`src/rtl/mhd_sweep_ctrl.sv`:
```
// Max-Hamming-distance sweep sequencer: streams a/b pairs through a 2-stage
// popcount pipeline and accumulates per-run error count, max distance, first failure.
module mhd_sweep_ctrl #(
  parameter int unsigned WIDTH = 9,
  parameter int unsigned MHD   = 1,
  parameter int unsigned NUM_W = 16,
  localparam int unsigned HD_W = $clog2(WIDTH + 1)
) (
  input  logic             clk,
  input  logic             rst,
  input  logic             start,
  input  logic [NUM_W-1:0] num_vec,
  input  logic             in_valid,
  output logic             in_ready,
  input  logic [WIDTH-1:0] a,
  input  logic [WIDTH-1:0] b,
  output logic             busy,
  output logic             done,
  output logic             fail,
  output logic [NUM_W-1:0] err_cnt,
  output logic [HD_W-1:0]  max_hd,
  output logic [NUM_W-1:0] first_fail_idx
);

  localparam logic [1:0] StIdle  = 2'd0;
  localparam logic [1:0] StRun   = 2'd1;
  localparam logic [1:0] StDrain = 2'd2;
  localparam logic [1:0] StDone  = 2'd3;

  logic [1:0]       state_q, state_d;
  logic [NUM_W-1:0] num_vec_q, num_vec_d;
  logic [NUM_W-1:0] idx_q, idx_d;
  logic             s1_valid_q, s1_valid_d;
  logic [HD_W-1:0]  s1_hd_q, s1_hd_d;
  logic [NUM_W-1:0] s1_idx_q, s1_idx_d;
  logic             fail_q, fail_d;
  logic [NUM_W-1:0] err_cnt_q, err_cnt_d;
  logic [HD_W-1:0]  max_hd_q, max_hd_d;
  logic [NUM_W-1:0] ffi_q, ffi_d;

  logic [WIDTH-1:0] diff;
  logic [HD_W-1:0]  hd_calc;
  logic             accept;
  logic             start_ok;
  logic             last_pair;
  logic             s2_err;

  assign diff = a ^ b;

  always_comb begin
    hd_calc = '0;
    for (int i = 0; i < WIDTH; i++) begin
      hd_calc = hd_calc + HD_W'(diff[i]);
    end
  end

  assign in_ready  = (state_q == StRun);
  assign busy      = (state_q == StRun) || (state_q == StDrain);
  assign done      = (state_q == StDone);
  assign accept    = in_valid && in_ready;
  assign start_ok  = start && ((state_q == StIdle) || (state_q == StDone));
  assign last_pair = (idx_q == num_vec_q - NUM_W'(1));
  assign s2_err    = s1_valid_q && (32'(s1_hd_q) > MHD);

  // Front end: FSM, pair index and stage 1
  always_comb begin
    state_d    = state_q;
    num_vec_d  = num_vec_q;
    idx_d      = idx_q;
    s1_valid_d = 1'b0;
    s1_hd_d    = s1_hd_q;
    s1_idx_d   = s1_idx_q;
    case (state_q)
      StIdle, StDone: begin
        if (start_ok) begin
          num_vec_d = num_vec;
          idx_d     = '0;
          state_d   = (num_vec != '0) ? StRun : StDone;
        end
      end
      StRun: begin
        if (accept) begin
          s1_valid_d = 1'b1;
          s1_hd_d    = hd_calc;
          s1_idx_d   = idx_q;
          idx_d      = idx_q + NUM_W'(1);
          if (last_pair) begin
            state_d = StDrain;
          end
        end
      end
      StDrain: begin
        state_d = StDone;
      end
      default: begin
        state_d = StIdle;
      end
    endcase
  end

  // Stage 2: statistics; a run start wins over any stage-2 update
  always_comb begin
    fail_d    = fail_q;
    err_cnt_d = err_cnt_q;
    max_hd_d  = max_hd_q;
    ffi_d     = ffi_q;
    if (start_ok) begin
      fail_d    = 1'b0;
      err_cnt_d = '0;
      max_hd_d  = '0;
      ffi_d     = '0;
    end else if (s1_valid_q) begin
      if (s2_err) begin
        if (err_cnt_q != '1) begin
          err_cnt_d = err_cnt_q + NUM_W'(1);
        end
        if (!fail_q) begin
          fail_d = 1'b1;
          ffi_d  = s1_idx_q;
        end
      end
      if (s1_hd_q > max_hd_q) begin
        max_hd_d = s1_hd_q;
      end
    end
  end

  always_ff @(posedge clk) begin
    if (rst) begin
      state_q    <= StIdle;
      num_vec_q  <= '0;
      idx_q      <= '0;
      s1_valid_q <= 1'b0;
      s1_hd_q    <= '0;
      s1_idx_q   <= '0;
      fail_q     <= 1'b0;
      err_cnt_q  <= '0;
      max_hd_q   <= '0;
      ffi_q      <= '0;
    end else begin
      state_q    <= state_d;
      num_vec_q  <= num_vec_d;
      idx_q      <= idx_d;
      s1_valid_q <= s1_valid_d;
      s1_hd_q    <= s1_hd_d;
      s1_idx_q   <= s1_idx_d;
      fail_q     <= fail_d;
      err_cnt_q  <= err_cnt_d;
      max_hd_q   <= max_hd_d;
      ffi_q      <= ffi_d;
    end
  end

  assign fail           = fail_q;
  assign err_cnt        = err_cnt_q;
  assign max_hd         = max_hd_q;
  assign first_fail_idx = ffi_q;

endmodule

```
`config.mk`:
```
export PLATFORM = ihp-sg13g2
export DESIGN_NAME = mhd_sweep_ctrl
export DESIGN_NICKNAME = d
export VERILOG_FILES = /design/src/rtl/mhd_sweep_ctrl.sv
export SDC_FILE = /design/constraint.sdc
export NUM_CORES = 1
export LEC_CHECK = 0
export ABC_CLOCK_PERIOD_IN_PS = 2200
export BUFFER_PORTS_ARGS = -buffer_cell sg13g2_buf_2
export CAP_MARGIN = 20
export CORE_MARGIN = 25
export CORE_UTILIZATION = 55
export DETAILED_ROUTE_END_ITERATION = 6
export PLACE_DENSITY_LB_ADDON = 0.25
export REMOVE_ABC_BUFFERS = 1
export SETUP_SLACK_MARGIN = 0.5
export SLEW_MARGIN = 0
export SYNTH_ARGS = -nofsm -noshare
export SYNTH_HDL_FRONTEND = slang
export SYNTH_SLANG_ARGS = --single-unit
```
`constraint.sdc`:
```
create_clock -name clk -period 2.2 [get_ports clk]
set_clock_uncertainty 0.15 [all_clocks]
set_input_delay 0.11 -clock clk [delete_from_list [all_inputs] [get_ports clk]]
set_output_delay 0.11 -clock clk [all_outputs]
set_load 0.005 [all_outputs]
```
`ihp-sg13g2_excerpts/config.mk`:
```
# Some lines of ihp-sg13g2/config.mk
# A value set with ?= is a default, which the design's own settings replace.
export DONT_USE_CELLS += \
sg13g2_lgcp_1 \
sg13g2_sighold \
sg13g2_slgcp_1 \
sg13g2_dfrbp_2
export MIN_ROUTING_LAYER    ?= Metal2
export MAX_ROUTING_LAYER    ?= Metal5
```
`ihp-sg13g2_excerpts/tech.lef`:
```
# Some lines of ihp-sg13g2/lef/sg13g2_tech.lef
LAYER Metal2
  TYPE ROUTING ;
  DIRECTION VERTICAL ;
  PITCH 0.48 ;
  WIDTH 0.20 ;
END Metal2
LAYER Metal3
  TYPE ROUTING ;
  DIRECTION HORIZONTAL ;
  PITCH 0.42 ;
  WIDTH 0.20 ;
END Metal3
LAYER Metal4
  TYPE ROUTING ;
  DIRECTION VERTICAL ;
  PITCH 0.48 ;
  WIDTH 0.20 ;
END Metal4
LAYER Metal5
  TYPE ROUTING ;
  DIRECTION HORIZONTAL ;
  PITCH 0.42 ;
  WIDTH 0.20 ;
END Metal5
# Some lines of ihp-sg13g2/lef/sg13g2_stdcell.lef
SITE CoreSite
  CLASS CORE ;
  SIZE 0.48 BY 3.78 ;
END CoreSite
```
`ihp-sg13g2_excerpts/setRC.tcl`:
```
# Some lines of ihp-sg13g2/setRC.tcl
# Resistance in kohm and capacitance in pF, per um of wire. Final timing uses extracted values instead.
set_layer_rc -layer Metal2 -resistance 2.53519E-03 -capacitance 1.69121E-04
set_layer_rc -layer Metal3 -resistance 1.54329E-03 -capacitance 1.82832E-04
set_layer_rc -layer Metal4 -resistance 6.31424E-04 -capacitance 1.66454E-04
set_layer_rc -layer Metal5 -resistance 6.84051E-04 -capacitance 8.57431E-05
set_wire_rc -signal -resistance 2.07259E-03 -capacitance 1.73072E-04
set_wire_rc -clock -resistance 2.48603E-03 -capacitance 1.44812E-04
```
`ihp-sg13g2_excerpts/cells.lib`:
```
/* An excerpt, not the whole library; the values are those that the flow read. It holds, for a
   selection of cell families, the type with the most total area after synthesis (run 1). Some cells
   of the worst setup path after synthesis (run 1) are included. Delay tables are given for some
   arcs of that path. The other tables are samples, cut to their first index points. Everything else
   is left out. */
/* ihp-sg13g2/lib/sg13g2_stdcell_typ_1p20V_25C.lib */
library (sg13g2_stdcell_typ_1p20V_25C) {
  delay_model : table_lookup;
  capacitive_load_unit (1,pf);
  leakage_power_unit : "1pW";
  time_unit : "1ns";
  voltage_unit : "1V";
  nom_temperature : 25;
  nom_voltage : 1.2;
  operating_conditions (sg13g2_stdcell_typ_1p20V_25C) {
    process : 1;
    temperature : 25;
    voltage : 1.2;
  }
  power_lut_template (POWER_7x7ds1) {
    variable_1 : input_transition_time;
    variable_2 : total_output_net_capacitance;
  }
  lu_table_template (TIMING_DELAY_7x7ds1) {
    variable_1 : input_net_transition;
    variable_2 : total_output_net_capacitance;
  }
  power_lut_template (passive_POWER_7x1ds1) {
    variable_1 : input_transition_time;
  }
  cell (sg13g2_a21oi_1) {
    area : 9.072;
    cell_leakage_power : 114.477;
    pin (Y) {
      direction : "output";
      function : "!((A1*A2)+B1)";
    }
    pin (A1) {
      direction : "input";
      capacitance : 0.00301392;
    }
    pin (A2) {
      direction : "input";
      capacitance : 0.00304949;
    }
    pin (B1) {
      direction : "input";
      capacitance : 0.00287829;
    }
  }
  cell (sg13g2_a21oi_2) {
    area : 14.5152;
    pin (Y) {
      direction : "output";
      function : "!((A1*A2)+B1)";
      timing () {
        related_pin : "A2";
        timing_sense : negative_unate;
        timing_type : combinational;
        cell_rise (TIMING_DELAY_7x7ds1) {
          index_1 ("0.0186, 0.0966, 0.174, 0.3294, 0.6408, 1.263, 2.5074");
          index_2 ("0.001, 0.0468, 0.078, 0.1296, 0.216, 0.36, 0.6");
          values ( \
            "0.0509954, 0.185723, 0.276053, 0.425305, 0.674506, 1.09062, 1.78287", \
            "0.0785486, 0.218856, 0.309313, 0.458601, 0.708429, 1.12431, 1.81796", \
            "0.0945351, 0.246691, 0.338073, 0.487466, 0.737381, 1.15398, 1.84574", \
            "0.115043, 0.29586, 0.39299, 0.545452, 0.796008, 1.21197, 1.90491", \
            "0.139365, 0.374467, 0.487033, 0.653668, 0.913164, 1.33236, 2.02566", \
            "0.166534, 0.485578, 0.62723, 0.82579, 1.11708, 1.55978, 2.26214", \
            "0.203125, 0.633946, 0.824522, 1.08217, 1.43557, 1.9471, 2.70491" \
          );
        }
      }
    }
    pin (A1) {
      direction : "input";
      capacitance : 0.00581304;
    }
    pin (A2) {
      direction : "input";
      capacitance : 0.00608028;
    }
    pin (B1) {
      direction : "input";
      capacitance : 0.00564011;
    }
  }
  cell (sg13g2_dfrbpq_1) {
    area : 48.9888;
    cell_leakage_power : 510.516;
    pin (Q) {
      direction : "output";
      function : "IQ";
      timing () {
        related_pin : "CLK";
        timing_sense : non_unate;
        timing_type : rising_edge;
        cell_fall (TIMING_DELAY_7x7ds1) {
          index_1 ("0.0186, 0.0966, 0.174, 0.3294, 0.6408, 1.263, 2.5074");
          index_2 ("0.001, 0.0234, 0.039, 0.0648, 0.108, 0.18, 0.3");
          values ( \
            "0.154285, 0.209118, 0.243731, 0.300859, 0.396453, 0.555453, 0.820278", \
            "0.191894, 0.246853, 0.281603, 0.338701, 0.434144, 0.593605, 0.857955", \
            "0.217177, 0.272107, 0.306819, 0.363899, 0.459339, 0.618299, 0.883161", \
            "0.253708, 0.308658, 0.343414, 0.400468, 0.495945, 0.654813, 0.919667", \
            "0.304544, 0.359502, 0.394272, 0.451322, 0.546755, 0.705678, 0.97054", \
            "0.373717, 0.428682, 0.463415, 0.520528, 0.615938, 0.774976, 1.03977", \
            "0.460282, 0.51517, 0.549932, 0.607023, 0.702482, 0.861511, 1.12629" \
          );
        }
      }
    }
    pin (CLK) {
      direction : "input";
      capacitance : 0.00276968;
      internal_power () {
        rise_power (passive_POWER_7x1ds1) {
          index_1 ("0.0186, 0.0966");
          values ( \
            "0.0110468, 0.0106605" \
          );
        }
      }
    }
    pin (D) {
      direction : "input";
      capacitance : 0.00141962;
    }
    pin (RESET_B) {
      direction : "input";
      capacitance : 0.00508666;
    }
    ff (IQ,IQN) {
      clear : "RESET_B'";
      clocked_on : "CLK";
      next_state : "D";
    }
  }
  cell (sg13g2_nand2_1) {
    area : 7.2576;
    cell_leakage_power : 81.2456;
    pin (Y) {
      direction : "output";
      function : "!(A*B)";
      internal_power () {
        related_pin : "B";
        rise_power (POWER_7x7ds1) {
          index_1 ("0.0186, 0.0966");
          index_2 ("0.001, 0.0234");
          values ( \
            "0.00191815, 0.00206323", \
            "0.00176814, 0.00192937" \
          );
        }
      }
    }
    pin (A) {
      direction : "input";
      capacitance : 0.00288593;
    }
    pin (B) {
      direction : "input";
      capacitance : 0.00297812;
    }
  }
  cell (sg13g2_nor4_2) {
    area : 21.7728;
    pin (Y) {
      direction : "output";
      function : "!(A+B+C+D)";
      timing () {
        related_pin : "D";
        timing_sense : negative_unate;
        timing_type : combinational;
        cell_rise (TIMING_DELAY_7x7ds1) {
          index_1 ("0.0186, 0.0966, 0.174, 0.3294, 0.6408, 1.263, 2.5074");
          index_2 ("0.001, 0.0468, 0.078, 0.1296, 0.216, 0.36, 0.6");
          values ( \
            "0.0622659, 0.339914, 0.524625, 0.829638, 1.33947, 2.18925, 3.60652", \
            "0.0865372, 0.365531, 0.550956, 0.856861, 1.36738, 2.21835, 3.6346", \
            "0.10441, 0.392836, 0.578081, 0.88404, 1.39485, 2.24543, 3.66182", \
            "0.129409, 0.45039, 0.636735, 0.941819, 1.453, 2.30386, 3.72115", \
            "0.166101, 0.55329, 0.753328, 1.06395, 1.57442, 2.42375, 3.84058", \
            "0.220015, 0.705173, 0.942359, 1.28658, 1.81679, 2.66525, 4.07752", \
            "0.301002, 0.919793, 1.21571, 1.63282, 2.23821, 3.14494, 4.57077" \
          );
        }
      }
    }
    pin (A) {
      direction : "input";
      capacitance : 0.00575888;
    }
    pin (B) {
      direction : "input";
      capacitance : 0.00571716;
    }
    pin (C) {
      direction : "input";
      capacitance : 0.00567206;
    }
    pin (D) {
      direction : "input";
      capacitance : 0.00553397;
    }
  }
  cell (sg13g2_xnor2_1) {
    area : 14.5152;
    cell_leakage_power : 194.767;
    pin (Y) {
      direction : "output";
      function : "!(A^B)";
    }
    pin (A) {
      direction : "input";
      capacitance : 0.00562179;
    }
    pin (B) {
      direction : "input";
      capacitance : 0.00508831;
    }
  }
}
```
Word-level counts from Yosys, hierarchy flattened
Index checks and enable logic that the tools add are counted.
{"block": "classes", "addsub": 11, "n_bitwise": 3, "reduce_logical": 19, "magnitude_cmp": 2, "eq_ne": 8, "mux": 9}
{"operator": "16-bit by 1-bit adder with 16-bit output, second input constant", "n": 2}
{"operator": "16-bit two-way mux", "n": 2}
{"operator": "16-bit case mux with 2 select lines", "n": 1}
{"operator": "4-bit by 1-bit adder with 4-bit output", "n": 5}
{"operator": "16-bit equality test", "n": 1}
{"operator": "16-bit inequality test, second input constant", "n": 1}
{"operator": "16-bit nonzero test", "n": 1}
{"operator": "16-bit by 1-bit subtractor with 16-bit output, second input constant", "n": 1}
{"operator": "3-bit AND reduction", "n": 4}
{"operator": "9-bit bitwise XOR", "n": 1}
{"operator": "2-bit two-way mux", "n": 4}
{"operator": "2-bit AND reduction", "n": 4}
{"operator": "2-bit case mux with 3 select lines", "n": 1}
{"operator": "2-bit OR reduction", "n": 3}
{"operator": "3-bit by 1-bit adder with 4-bit output", "n": 1}
{"operator": "2-bit equality test, second input constant", "n": 2}
{"operator": "4-bit by 1-bit greater-than comparator with 1-bit output, second input constant", "n": 1}
{"operator": "4-bit greater-than comparator", "n": 1}
{"operator": "2-bit by 1-bit inequality test with 1-bit output, second input constant", "n": 2}
{"operator": "2-bit by 1-bit adder with 3-bit output", "n": 1}
{"operator": "1-bit logical AND", "n": 3}
{"operator": "1-bit by 1-bit adder with 2-bit output", "n": 1}
{"operator": "2-bit by 1-bit equality test with 1-bit output, second input constant", "n": 1}
{"operator": "2-bit logical NOT", "n": 1}
{"operator": "other kinds (5)", "n": 7}
{"block": "word_totals", "input_bits": 38, "ff_bits": 92, "elab_cells": 62}

Depth between registers and ports, before layout
Gate-level depths: netlist (run 1).
{"block": "depth", "depth_word": 9, "ltp_mapped": 9}

Worst setup path after synthesis (run 1)
Ideal clock, no wire load.
{"block": "synth_timing", "kind": "register to register", "start": "register num_vec_q[0]", "end": "register state_q[1]", "t_arrival_ps": 1392, "setup_slack_ps": 537, "stages_incl_launch_ff": 10, "n_path_buf": 1, "setup_ps": 122, "path_cell_list": "dfrbpq_1 buf_8 nor4_2 nand3_1 nor4_2 xnor2_1 a21o_1 a22oi_1 or3_1 a21oi_2"}
{"block": "synth_between", "elab_chain_len": 4}
{"element": "start, declared", "line_no": "31", "text": "logic [NUM_W-1:0] num_vec_q, num_vec_d;"}
{"element": "start signal, assigned", "line_no": "142", "text": "num_vec_q <= num_vec_d;"}
{"element": "16-bit by 1-bit subtractor with 16-bit output", "line_no": "62", "text": "assign last_pair = (idx_q == num_vec_q - NUM_W'(1));"}
{"element": "16-bit equality test", "line_no": "62"}
{"element": "2-bit by 1-bit inequality test with 1-bit output (no line)"}
{"element": "3-bit AND reduction (no line)"}
{"element": "end signal, assigned", "line_no": "130", "text": "state_q <= StIdle;"}
{"element": "end signal, assigned", "line_no": "141", "text": "state_q <= state_d;"}
{"element": "end, declared", "line_no": "30", "text": "logic [1:0] state_q, state_d;"}
Every way passes these cells.
A chain may end at the register's enable or synchronous reset.

Worst setup path after layout (run 1)
{"block": "layout_timing", "start": "register num_vec_q[3]", "end": "register state_q[1]"}
The elaborated chain is that of the path after synthesis.

The excerpt's cells in the synthesized netlist (run 1)
{"cell": "dfrbpq_1", "n": 92, "area_um2": 4507.0}
{"cell": "nand2_1", "n": 122, "area_um2": 885.4}
{"cell": "a21oi_1", "n": 71, "area_um2": 644.1}
{"cell": "xnor2_1", "n": 37, "area_um2": 537.1}
{"cell": "nor4_2", "n": 2, "area_um2": 43.5}
{"cell": "a21oi_2", "n": 1, "area_um2": 14.5}
{"cell": "types not in the excerpt (26)", "n": 262, "area_um2": 2496.5}
{"cell": "all cells", "n": 587, "area_um2": 9128.1}

Cell delays on the worst setup path before layout (run 1)
Ideal clock, no wire load.
{"block": "synth_path_start", "kind": "register to register", "launch_clock_arrival_ns": 0.0000}
{"cell": "dfrbpq_1", "arc": "CLK->Q", "edge_in_out": "rise->fall", "input_transition_ns": 0.0000, "load_cap_pF": 0.0084, "arc_delay_ns": 0.1635, "out_arrival_ns": 0.1635}
{"cell": "buf_8", "arc": "A->X", "edge_in_out": "fall->fall", "input_transition_ns": 0.0358, "load_cap_pF": 0.0196, "arc_delay_ns": 0.0778, "out_arrival_ns": 0.2413}
{"cell": "nor4_2", "arc": "A->Y", "edge_in_out": "fall->rise", "input_transition_ns": 0.0235, "load_cap_pF": 0.0224, "arc_delay_ns": 0.2415, "out_arrival_ns": 0.4828}
{"cell": "nand3_1", "arc": "A->Y", "edge_in_out": "rise->fall", "input_transition_ns": 0.2474, "load_cap_pF": 0.0143, "arc_delay_ns": 0.2056, "out_arrival_ns": 0.6884}
{"cell": "nor4_2", "arc": "D->Y", "edge_in_out": "fall->rise", "input_transition_ns": 0.1726, "load_cap_pF": 0.0112, "arc_delay_ns": 0.1681, "out_arrival_ns": 0.8564}
{"cell": "xnor2_1", "arc": "B->Y", "edge_in_out": "rise->rise", "input_transition_ns": 0.1703, "load_cap_pF": 0.0028, "arc_delay_ns": 0.1264, "out_arrival_ns": 0.9828}
{"cell": "a21o_1", "arc": "A2->X", "edge_in_out": "rise->rise", "input_transition_ns": 0.0795, "load_cap_pF": 0.0032, "arc_delay_ns": 0.1175, "out_arrival_ns": 1.1003}
{"cell": "a22oi_1", "arc": "B1->Y", "edge_in_out": "rise->fall", "input_transition_ns": 0.0298, "load_cap_pF": 0.0055, "arc_delay_ns": 0.0622, "out_arrival_ns": 1.1625}
{"cell": "or3_1", "arc": "B->X", "edge_in_out": "fall->fall", "input_transition_ns": 0.0836, "load_cap_pF": 0.0060, "arc_delay_ns": 0.1683, "out_arrival_ns": 1.3308}
{"cell": "a21oi_2", "arc": "A2->Y", "edge_in_out": "fall->rise", "input_transition_ns": 0.0434, "load_cap_pF": 0.0014, "arc_delay_ns": 0.0610, "out_arrival_ns": 1.3918}
{"block": "synth_path_end", "t_arrival_ns": 1.3918, "required_ns": 1.9283, "setup_slack_ns": 0.5366}

==> run summary, run 1 <==
Max H-tree Level: 4
Max Fclk: 0.613 GHz
Setup CP Type: reg -> reg
Clock Latency Late Sink: 340 ps
max-cap viol count: 0
commonest non-fill, non-tap cell in the layout: nand2_1
Worst Path Arrival: 1700 ps
Root Buffer: buf_4
Top Ports: 78
maximum vdd drop: 2.74 mV
Syn Area/Cell: 15.6 um^2
worst hold slack: 64.7 ps
sequential fraction of the synthesis area: 0.494
failing checks: max-fanout violations
pins over their fanout limit: 1
CTS tree: built
GRT Total Usage: 0.0749
cell row count: 33
Reg clk slew, reported paths: 40 ps
share of cells above drive strength 1: 0.139
RSZ-0062 raised after global routing: yes
Mapped Area: 0.00913 mm^2
number of remaining DRC errors: 0
Layout area overhead: 23.5%
outcome: finished, violations left
setup violators final: 0
vias in the first global route: 4420
Diodes inserted: 0
fin cells: 799
Vias: 4432
measured slew at the worst slew-check pin: 370 ps
Routed WL: 17.3 mm
CTS sink count: 92
Unique masters post-synth: 32
initial drt markers: 274
# Taps: 0
DR WL/cell: 21.6 um
Worst Setup Start Kind: flip-flop
slew margin rel.: 0.853
Post-Syn Instances: 587
Placed Cells: 747
GR Overflow Total: 0
total CTS buffers: 17
largest family of logic cells by synthesized area: simple AND/OR/NAND/NOR gates
compound-cell area share of the yosys netlist: 0.111
Core Box Area: 0.0160 mm^2
initial antenna violation count: 0
Die ar.: 0.0320 mm^2
Initial Util: 0.571
Detailed Place HPWL: 13.4 mm
IO buf count: 77
die height: 179 um
Slew Limit Fails: 0
Tmin final: 1630 ps
Max FO, Critical Path: 4
Final TNS setup: 0 ps
post-synthesis mux area share: 0.00994
post-synthesis xor/xnor area fraction: 0.0938
yosys warns: 1
DR pass1 iterations: 6
Final ANT Viol Nets: 0
Pleak: 352 nW
first-pass GRT wire length: 27.7 mm
Yosys reg bits: 92
final hold viol count: 0
largest net degree at the start of global routing: 17
Die W: 179 um
simple-gate area share of the yosys netlist: 0.244
most frequent cells in the layout: nand2_1 (121), tiehi (92), dfrbpq_1 (91), buf_2 (80), a21oi_1 (70)
Final Wtd Congestion: 0.520
Crit. End Element: flip-flop
Tcrit/Tclk final: 0.741
Clock Tree Buf Depth: 2
power per cell area: 333 mW/mm^2
Nets: 835
CP required: 2270 ps
Via density: 5.55
Worst Hold Class: in -> reg
==> cells by family (layout without fill, tap and decap cells) <==
kind of cell | count (synthesis) | in the layout
DFF | 92 | 92
and+or+nand+nor | 270 | 270
xor gates and xnor gates | 59 | 59
buffers and inverters | 55 | 176
other | 1 | 92
muxes | 5 | 5
AOI/OAI and AO/OA | 105 | 105
==> path summary, 6_finish.rpt <==
path                        startpoint                             end  slack (ps)  depth (start not counted)
max          num_vec_q[3]$_SDFFE_PP0P_         state_q[1]$_SDFFE_PP0P_         570                          9
min                               b[2]         s1_hd_q[1]$_SDFFE_PP0P_          60                          6
max reg2reg  num_vec_q[3]$_SDFFE_PP0P_         state_q[1]$_SDFFE_PP0P_         570                          9
min reg2reg   s1_idx_q[2]$_SDFFE_PP0P_  first_fail_idx[2]$_SDFFE_PP0P_         140                          2
==> critical path, stage by stage, from the launching register on <==
cell and delay, ps:
dfrbpq_1 200, nor4_2 190, buf_2 140, nand2_1 100, or2_1 160, xor2_1 80, a21o_1 120, nand3_1 120
or3_1 190, a21oi_2 70
==> per-stage QoR <==
| step | utilization | cell area (um^2) | setup slack [ps] | total power [W] |
|---|---|---|---|---|
| finish | 0.705 | 11300 | 569 | 0.00376 |
| global route | 0.705 | 11300 | 443 | 0.00389 |
| CTS | 0.700 | 11200 | 534 | 0.00376 |
| detailed placement | 0.649 | 10400 | 299 | 0.00276 |
| global placement | 0.649 | 10400 | 430 | 0.00274 |
| floorplan | - | 9460 | 272 | 0.00263 |
==> power breakdown <==
part / internal (W) / switching [W]
clock network: 0.000554 / 0.000412
registers: 0.00231 / 0.0000265
logic: 0.000195 / 0.000261
total: 0.00306 / 0.000700
==> sequential cells by signal, summed over array words and instances, names as in the netlist <==
name,cells
err_cnt,16
first_fail_idx,16
idx_q,16
num_vec_q,16
s1_idx_q,16
max_hd,4
s1_hd_q,4
state_q,2
fail,1
s1_valid_q,1
==> repair_timing <==
| item | CTS | global route |
|---|---|---|
| setup endpoints to repair | 4 | 27 |
| setup buffers | 3 | 5 |
| cloned | 0 | 0 |
| hold endpoints to repair | 24 | 0 |
| hold buffers | 23 | 0 |
| gates resized for setup | 2 | 9 |
| pin swaps | 2 | 7 |
==> Yosys cell counts, drive strengths merged <==
library cell	n	area (um^2)
nand2	122	885
dfrbpq	92	4510
a21oi	72	659
nor2	57	414
buf	38	325
xnor2	37	537
nand3	23	209
xor2	22	319
inv	17	92.5
o21ai	17	154
nor3	12	109
nand4	10	109
nor2b	10	94.3
nor4	10	131
and2	8	72.6
a21o	7	88.9
a221oi	5	72.6
mux2	5	90.7
nand2b	5	45.4
a22oi	4	43.4
or3	4	52.6
nand3b	3	38.1
and3	2	25.4
or2	2	18.1
and4	1	14.5
or4	1	14.5
tiehi	1	7.26
==> final cells by class <==
class                           count  area (um^2)
Clock inverter                      4         21.8
Tie cell                           92          668
Clock buffer                       17          392
Inverter                           17         92.5
Multi-Input combinational cell    439         4230
Sequential cell                    92         4510
Fill cell                         763         4710
Timing Repair Buffer              138         1360
==> routing by layer <==
layer	vias up	track usage	routed length, um
Metal2	1969	0.194	9350
Metal5	-	0	0
Metal4	0	0.000143	450
Metal3	107	0.115	7480
Metal1	2356	-	-
Note: power is estimated with default switching activity, not from simulation.
==> inputs of run 2 (changes only) <==
Settings changed: ABC_AREA from default to 1, ABC_CLOCK_PERIOD_IN_PS 2200 to 1700.
Clock period 2.2 ns to 1.7 ns, I/O delays scaled along.
==> run 2 against run 1 <==
Effect of this change: the flow finishes with violations (max-fanout violations, negative setup slack); maximum frequency fell by 30%; total power rose by 48%; cell count rose by 28%; utilization rose by 22 points; sequential share of layout area fell by 7.4 points; clock-buffer cell count did not move; via count rose by 44%; sequential power rose by 34%; setup slack got worse by 1200 ps; global-route usage rose by 2.8 points; clock power rose by 37%; area after synthesis fell by 5.2%; critical path type unchanged; largest power group unchanged; highest routed layer is now Metal5.
==> run summary, run 2 <==
Final TNS setup: -11440 ps (-11440 ps)
CTS tree: built
Reg clk slew, reported paths: 40 ps (about the same)
Final Wtd Congestion: 0.542 (+4.3%)
setup slack, reg-to-reg: -640 ps (-1210 ps)
Detailed Place HPWL: 13.7 mm (+1.6%)
most numerous cell on the critical path: buf_1
Crit. End Element: flip-flop
commonest non-fill, non-tap cell in the layout: buf_1
Worst setup endpoint: err_cnt[11]$_SDFFE_PP0P_
number of remaining DRC errors: 0 (unchanged)
Max Fclk: 0.428 GHz (-30%)
final hold viol count: 0 (unchanged)
Power Total: 0.00556 W (+48%)
Initial Util: 0.573 (+0.00197)
Final WS setup: -639 ps (-1210 ps)
initial drt markers: 704 (+160%)
outcome: finished, violations left
vias in the first global route: 5068 (+15%)
Pleak: 224 nW (-36%)
Setup CP Type: reg -> reg
Worst Path Arrival: 2370 ps (+670 ps)
Slew Limit Fails: 0 (unchanged)
cells on worst reg2reg path: 20 (+11)
most frequent cells in the layout: buf_1 (185), buf_2 (105), tiehi (92), dfrbpq_1 (83), inv_1 (71)
R2R Path End: err_cnt[11]$_SDFFE_PP0P_
worst r2r src: err_cnt[0]$_SDFFE_PP0P_
DR pass1 iterations: 5 (-1)
Routed WL: 32.1 mm (+86%)
critical path launch point: err_cnt[0]$_SDFFE_PP0P_
WL Metal3: 10.4 mm (+39%)
setup violators final: 30 (+30)
share of cells above drive strength 1: 0.306 (+0.167)
failing checks: max-fanout violations, negative setup slack
GRT Total Usage: 0.103 (+0.0278)
DP Worst Slack: -316 ps (-614 ps)
Vias: 6386 (+44%)
Clock Latency Late Sink: 340 ps (about the same)
total CTS buffers: 17 (unchanged)
Max FO, Critical Path: 2 (-2)
largest net degree at the start of global routing: 17 (unchanged)
Die W: 175 um (-1.9%)
GR Overflow Total: 0 (unchanged)
top_reg_cell synth: dfrbpq_1
Via density: 6.27 (+13%)
Top Ports: 78 (unchanged)
Area contributors post-synth: dfrbpq_1 (52%), a21oi_1 (7.3%), o21ai_1 (6.6%)
Max H-tree Level: 4 (unchanged)
Nets: 1055 (+26%)
die height: 175 um (-1.9%)
worst path bufs/invs: 10 (+9)
Fillers: 348 (-54%)
max-cap viol count: 0 (unchanged)
Mapped Area: 0.00865 mm^2 (-5.2%)
Unique masters post-synth: 26 (-19%)
worst hold slack: 55.3 ps (-9.40 ps)
Cell Chain, Critical Path: nand2_2 -> nor2b_2 -> nand3_1 -> nor2b_2 -> nand3_1 -> nor2b_2 -> nand3_1 -> buf_1 -> buf_1 -> buf_1 -> buf_1 -> buf_1 -> buf_1 -> buf_1 -> buf_2 -> buf_8 -> buf_8 -> nor2_2 -> nor2_2 -> nor3_2
Die ar.: 0.0308 mm^2 (-3.8%)
first-pass GRT wire length: 35.9 mm (+30%)
Layout area overhead: 60.7%
Tcrit/Tclk final: 1.38 (+0.635)
Final ANT Viol Nets: 0 (unchanged)
maximum vdd drop: 6.83 mV (+150%)
cell family with most CP delay: simple AND/OR/NAND/NOR gates
yosys warns: 1 (unchanged)
Core Box Area: 0.0151 mm^2 (-5.6%)
# Taps: 0 (unchanged)
wire length on Metal2: 15.3 mm (+64%)
most frequent cells after synthesis: dfrbpq_1 (92), inv_1 (84), a21oi_1 (70)
IO buf count: 77 (unchanged)
Tmin final: 2340 ps (+708 ps)
cell row count: 32 (-3.0%)
Post-Syn Instances: 574 (-2.2%)
DR WL/cell: 31.5 um (+45%)
measured slew at the worst slew-check pin: 296 ps (-73.8 ps)
Diodes inserted: 0 (unchanged)
power per cell area: 400 mW/mm^2 (+20%)
Worst Setup Start Kind: flip-flop
most frequent cell after synthesis: dfrbpq_1
Clock Tree Buf Depth: 2 (unchanged)
RSZ-0062 raised after global routing: yes
max incr delay on CP: 200 ps (about the same)
Worst Hold Class: in -> reg
Syn Area/Cell: 15.1 um^2 (-3.1%)
Yosys reg bits: 92 (unchanged)
initial antenna violation count: 0 (unchanged)
Synth top area share: 0.521 (+0.0273)
Root Buffer: buf_4
sequential fraction of the synthesis area: 0.521 (+0.0273)
CP required: 1730 ps (-540 ps)
Metal4 WL: 6.28 mm (+1300%)
Slowest cell on crit path: dfrbpq_1
slew margin rel.: 0.882 (+0.0294)
WP depth: 20 (+11)
cell taking the most area after synthesis: dfrbpq_1
CTS sink count: 92 (unchanged)
pins over their fanout limit: 1 (unchanged)
## run 2: worst min path at each step
stage | startpoint | to | slack, ps | cells past startpoint
6_report | a[4] | s1_hd_q[0]$_SDFFE_PP0P_ | 60 | 7
4_1_cts | a[4] | s1_hd_q[0]$_SDFFE_PP0P_ | 7 | 7
2_1_floorplan | rst | state_q[1]$_SDFFE_PP0P_ | -20 | 1
5_1_grt | a[2] | s1_hd_q[2]$_SDFFE_PP0P_ | 80 | 6
3_3_place_gp | num_vec[15] | num_vec_q[15]$_SDFFE_PP0P_ | 100 | 3
3_5_place_dp | num_vec[1] | num_vec_q[1]$_SDFFE_PP0P_ | 110 | 3
## run 2: final cells by class
| type | count | area [um^2] | area share |
|---|---|---|---|
| Inverter | 86 | 539 | 0.0388 |
| Clock buffer | 17 | 392 | 0.0282 |
| Multi-Input combinational cell | 376 | 4000 | 0.288 |
| Timing Repair Buffer | 352 | 3750 | 0.270 |
| Tie cell | 92 | 668 | 0.0480 |
| Clock inverter | 4 | 21.8 | 0.00157 |
| Sequential cell | 92 | 4520 | 0.325 |
## run 2: report_power, final
part	total (W)	internal, W	switching (W)
logic	0.00111	0.000501	0.000609
clock network	0.00132	0.000718	0.000602
registers	0.00313	0.00307	0.0000540
## run 2: cell families (layout without fill, tap and decap cells)
family / after synthesis / count (layout) / synth area share
other: 1 / 92 / 0.000839
DFF: 92 / 92 / 0.521
buffers and inverters: 105 / 459 / 0.0709
xor gates and xnor gates: 38 / 38 / 0.0638
and+or+nand+nor: 197 / 197 / 0.192
AOI/OAI and AO/OA: 141 / 141 / 0.152
## run 2: what timing repair did
action / CTS / global route
endpoints found under the setup margin: 87 / 85
pin swaps: 32 / 54
hold endpoints to repair: 32 / 0
resized for setup: 114 / 142
setup buffers: 110 / 53
hold buffers: 22 / 0
## run 2: per-layer routing
metal   part of all wire  global-route usage
Metal5            0.0010                   0
Metal4              0.20              0.0170
Metal2              0.48               0.298
Metal3              0.33               0.119
## run 2: worst reg2reg max path, stage delays in order (launching register included)
cell	delay (ps)
dfrbpq_1	200
nand2_2	70
nor2b_2	70
nand3_1	150
nor2b_2	100
nand3_1	150
nor2b_2	110
nand3_1	140
buf_1	100
buf_1	60
buf_1	60
buf_1	70
buf_1	80
buf_1	70
buf_1	80
buf_2	100
buf_8	80
buf_8	70
nor2_2	70
nor2_2	50
nor3_2	150
## run 2: through the flow
step	area, um^2	utilization	instances
6_report	13900	0.921	1019
5_1_grt	13900	0.921	1019
4_1_cts	12600	0.837	966
3_5_place_dp	10500	0.698	813
3_3_place_gp	10500	0.698	813
2_1_floorplan	9170	-	646
==> inputs of run 3 (changes only) <==
Settings changed: GPL_TIMING_DRIVEN from default to 0.
==> run 3 against run 2 <==
Effect of this change: the run still ends with max-fanout violations, negative setup slack unresolved; combinational power rose by 24%; worst hold slack got worse by 47 ps; die area did not move; sequential share of layout area fell by 0.50 points; flip-flop and latch count did not move; register-to-register slack improved by 80 ps; setup slack improved by 76 ps; cell count fell by 2.9%; critical path type unchanged; largest cell class unchanged.
==> run summary, run 3 (synthesis results as in run 2) <==
outcome: finished, violations left
failing checks: max-fanout violations, negative setup slack
worst r2r src: err_cnt[1]$_SDFFE_PP0P_
hold_sp: in_valid
Hold Crit Depth: 5 (-2)
Slew Limit Fails: 0 (unchanged)
total CTS buffers: 17 (unchanged)
cells on worst reg2reg path: 19 (-5.0%)
vias in the first global route: 4958 (-2.2%)
Placed Cells: 758 (-6.8%)
Worst Setup Start Kind: flip-flop
worst path bufs/invs: 9 (-1)
initial antenna violation count: 0 (unchanged)
Die W: 175 um (unchanged)
GRT Total Usage: 0.0944 (-0.00834)
Hold Crit Endpoint: s1_valid_q$_SDFF_PP0_
initial drt markers: 806 (+14%)
number of remaining DRC errors: 0 (unchanged)
cell row count: 32 (unchanged)
Nets: 1025 (-2.8%)
Tcrit/Tclk final: 1.33 (-0.0447)
R2R Path End: err_cnt[10]$_SDFFE_PP0P_
most frequent cells in the layout: buf_1 (158), tiehi (92), buf_2 (92), dfrbpq_1 (79), inv_1 (68)
DR pass1 iterations: 5 (unchanged)
Final Wtd Congestion: 0.540 (-0.42%)
setup violators final: 26 (-13%)
# Taps: 0 (unchanged)
maximum vdd drop: 7.29 mV (+6.8%)
Max Fclk: 0.442 GHz (+3.4%)
Die ar.: 0.0308 mm^2 (unchanged)
pins over their fanout limit: 1 (unchanged)
Cell Chain, Critical Path: nand2_2 -> nor2b_2 -> nand3_1 -> nor2b_2 -> nand3_1 -> buf_1 -> nor2b_2 -> buf_1 -> buf_1 -> buf_1 -> buf_1 -> buf_1 -> buf_1 -> buf_1 -> buf_1 -> nor2b_2 -> and2_2 -> nor2_2 -> nor3_2
Gate power share: 0.235 (+0.035)
share of cells above drive strength 1: 0.326 (+0.0194)
placed inst area: 0.0101 mm^2 (-4.0%)
Reg clk slew, reported paths: 40 ps (about the same)
Power Total: 0.00589 W (+6.0%)
Root Buffer: buf_4
Max H-tree Level: 4 (unchanged)
Core Box Area: 0.0151 mm^2 (unchanged)
Detailed Place HPWL: 12.9 mm (-5.8%)
Initial Util: 0.573 (unchanged)
setup slack, reg-to-reg: -560 ps (+80 ps)
Final TNS setup: -10920 ps (+515 ps)
CTS sink count: 92 (unchanged)
IO buf count: 77 (unchanged)
Clock Tree Buf Depth: 2 (unchanged)
Vias: 6545 (+2.5%)
Max FO, Critical Path: 2 (unchanged)
Pleak: 231 nW (+2.9%)
Final ANT Viol Nets: 0 (unchanged)
Cell Int Power: 0.00448 W (+4.4%)
Final WS setup: -563 ps (+76.0 ps)
Slowest cell on crit path: dfrbpq_2
DR WL/cell: 34.8 um (+10%)
post-route cell area: 0.0141 mm^2 (+1.7%)
max incr delay on CP: 210 ps (about the same)
Crit. End Element: flip-flop
first-pass GRT wire length: 33.6 mm (-6.3%)
commonest non-fill, non-tap cell in the layout: buf_1
GR Overflow Total: 0 (unchanged)
power per cell area: 417 mW/mm^2 (+4.2%)
final hold viol count: 0 (unchanged)
die height: 175 um (unchanged)
most numerous cell on the critical path: buf_1
Reg power frac: 0.531 (-0.032)
Tmin final: 2260 ps (-76.0 ps)
CP required: 1760 ps (+30 ps)
Worst Path Arrival: 2330 ps (-40 ps)
Net Sw Frac: 0.239 (+0.0114)
measured slew at the worst slew-check pin: 269 ps (-27.0 ps)
Clock Latency Late Sink: 350 ps (about the same)
Via density: 6.62 (+5.6%)
CTS tree: built
cell family with most CP delay: simple AND/OR/NAND/NOR gates
fin cells: 989 (-2.9%)
Diodes inserted: 0 (unchanged)
Setup CP Type: reg -> reg
Layout area overhead: 63.4%
Sw Pwr: 0.00141 W (+11%)
largest net degree at the start of global routing: 17 (unchanged)
Top Ports: 78 (unchanged)
Routed WL: 34.4 mm (+7.2%)
slew margin rel.: 0.893 (+0.0108)
max-cap viol count: 0 (unchanged)
RSZ-0062 raised after global routing: yes
Clock Power Share: 0.234 (-0.004)
Worst Hold Class: in -> reg
==> run 3: cell types whose count changed in the layout (fill, tap and decap cells not counted), moves of 3 or more <==
| cell | previous run | this run |
|---|---|---|
| dfrbpq_2 | 9 | 13 |
| inv_1 | 71 | 68 |
| buf_1 | 185 | 158 |
| inv_4 | 7 | 4 |
| nor2_2 | 42 | 47 |
| buf_16 | 8 | 20 |
| nor2_1 | 25 | 20 |
| nor3_2 | 20 | 26 |
| buf_2 | 105 | 92 |
| nor3_1 | 10 | 4 |
| inv_2 | 11 | 16 |
| dfrbpq_1 | 83 | 79 |
| a21oi_2 | 19 | 14 |
| a21oi_1 | 53 | 58 |
==> run 3: through the flow <==
stage               setup WS, ps  hold WS [ps]   util
CTS                         -218         -65.1  0.817
global placement            -915           106  0.654
detailed placement          -500          93.9  0.671
floorplan                   -255         -15.1      -
global route                -696          1.80  0.936
finish                      -563          7.84  0.936
==> run 3: cell type report <==
| type | count | area [um^2] |
|---|---|---|
| Clock inverter | 4 | 21.8 |
| Timing Repair Buffer | 322 | 3950 |
| Clock buffer | 17 | 392 |
| Sequential cell | 92 | 4530 |
| Inverter | 86 | 544 |
| Fill cell | 282 | 960 |
| Tie cell | 92 | 668 |
| Multi-Input combinational cell | 376 | 4030 |
==> run 3: per-layer routing <==
| metal | vias to the layer above | wire length [um] | GRT usage |
|---|---|---|---|
| Metal1 | 2687 | - | - |
| Metal2 | 3042 | 15600 | 0.266 |
| Metal3 | 800 | 11100 | 0.121 |
| Metal4 | 16 | 7600 | 0.00895 |
| Metal5 | - | 77 | 0 |
==> run 3: how the worst max path moves through the flow <==
| stage | from | to | slack, ps | depth (start not counted) |
|---|---|---|---|---|
| final | err_cnt[1]$_SDFFE_PP0P_ | err_cnt[10]$_SDFFE_PP0P_ | -560 | 19 |
| after global routing | err_cnt[1]$_SDFFE_PP0P_ | err_cnt[10]$_SDFFE_PP0P_ | -700 | 19 |
| after CTS | err_cnt[0]$_SDFFE_PP0P_ | err_cnt[10]$_SDFFE_PP0P_ | -220 | 18 |
| after detailed placement | err_cnt[0]$_SDFFE_PP0P_ | err_cnt[9]$_SDFFE_PP0P_ | -500 | 17 |
| after global placement | state_q[1]$_SDFFE_PP0P_ | idx_q[5]$_SDFFE_PP0P_ | -920 | 7 |
| after floorplan | state_q[0]$_SDFFE_PP0P_ | idx_q[8]$_SDFFE_PP0P_ | -260 | 10 |
==> run 3: repair_timing <==
action / in CTS / in global routing
setup buffers: 103 / 85
resized for setup: 140 / 163
hold buffers: 22 / 0
endpoints found under the setup margin: 86 / 85
hold endpoints to repair: 24 / 0
pin swaps: 44 / 57
==> run 3: power by group through the flow <==
| stage | registers, W | clock network [W] | logic [W] |
|---|---|---|---|
| after global placement | 0.00314 | 0 | 0.000555 |
| after detailed placement | 0.00315 | 0 | 0.000610 |
| after floorplan | 0.00314 | 0 | 0.000435 |
| after global routing | 0.00313 | 0.00144 | 0.00145 |
| after CTS | 0.00312 | 0.00127 | 0.000853 |
| final | 0.00313 | 0.00138 | 0.00138 |
==> run 3: worst min-delay path, stage by stage <==
cell and delay, ps:
buf_2 80, nand2_2 60, buf_1 80, buf_2 120, nor2_1 50
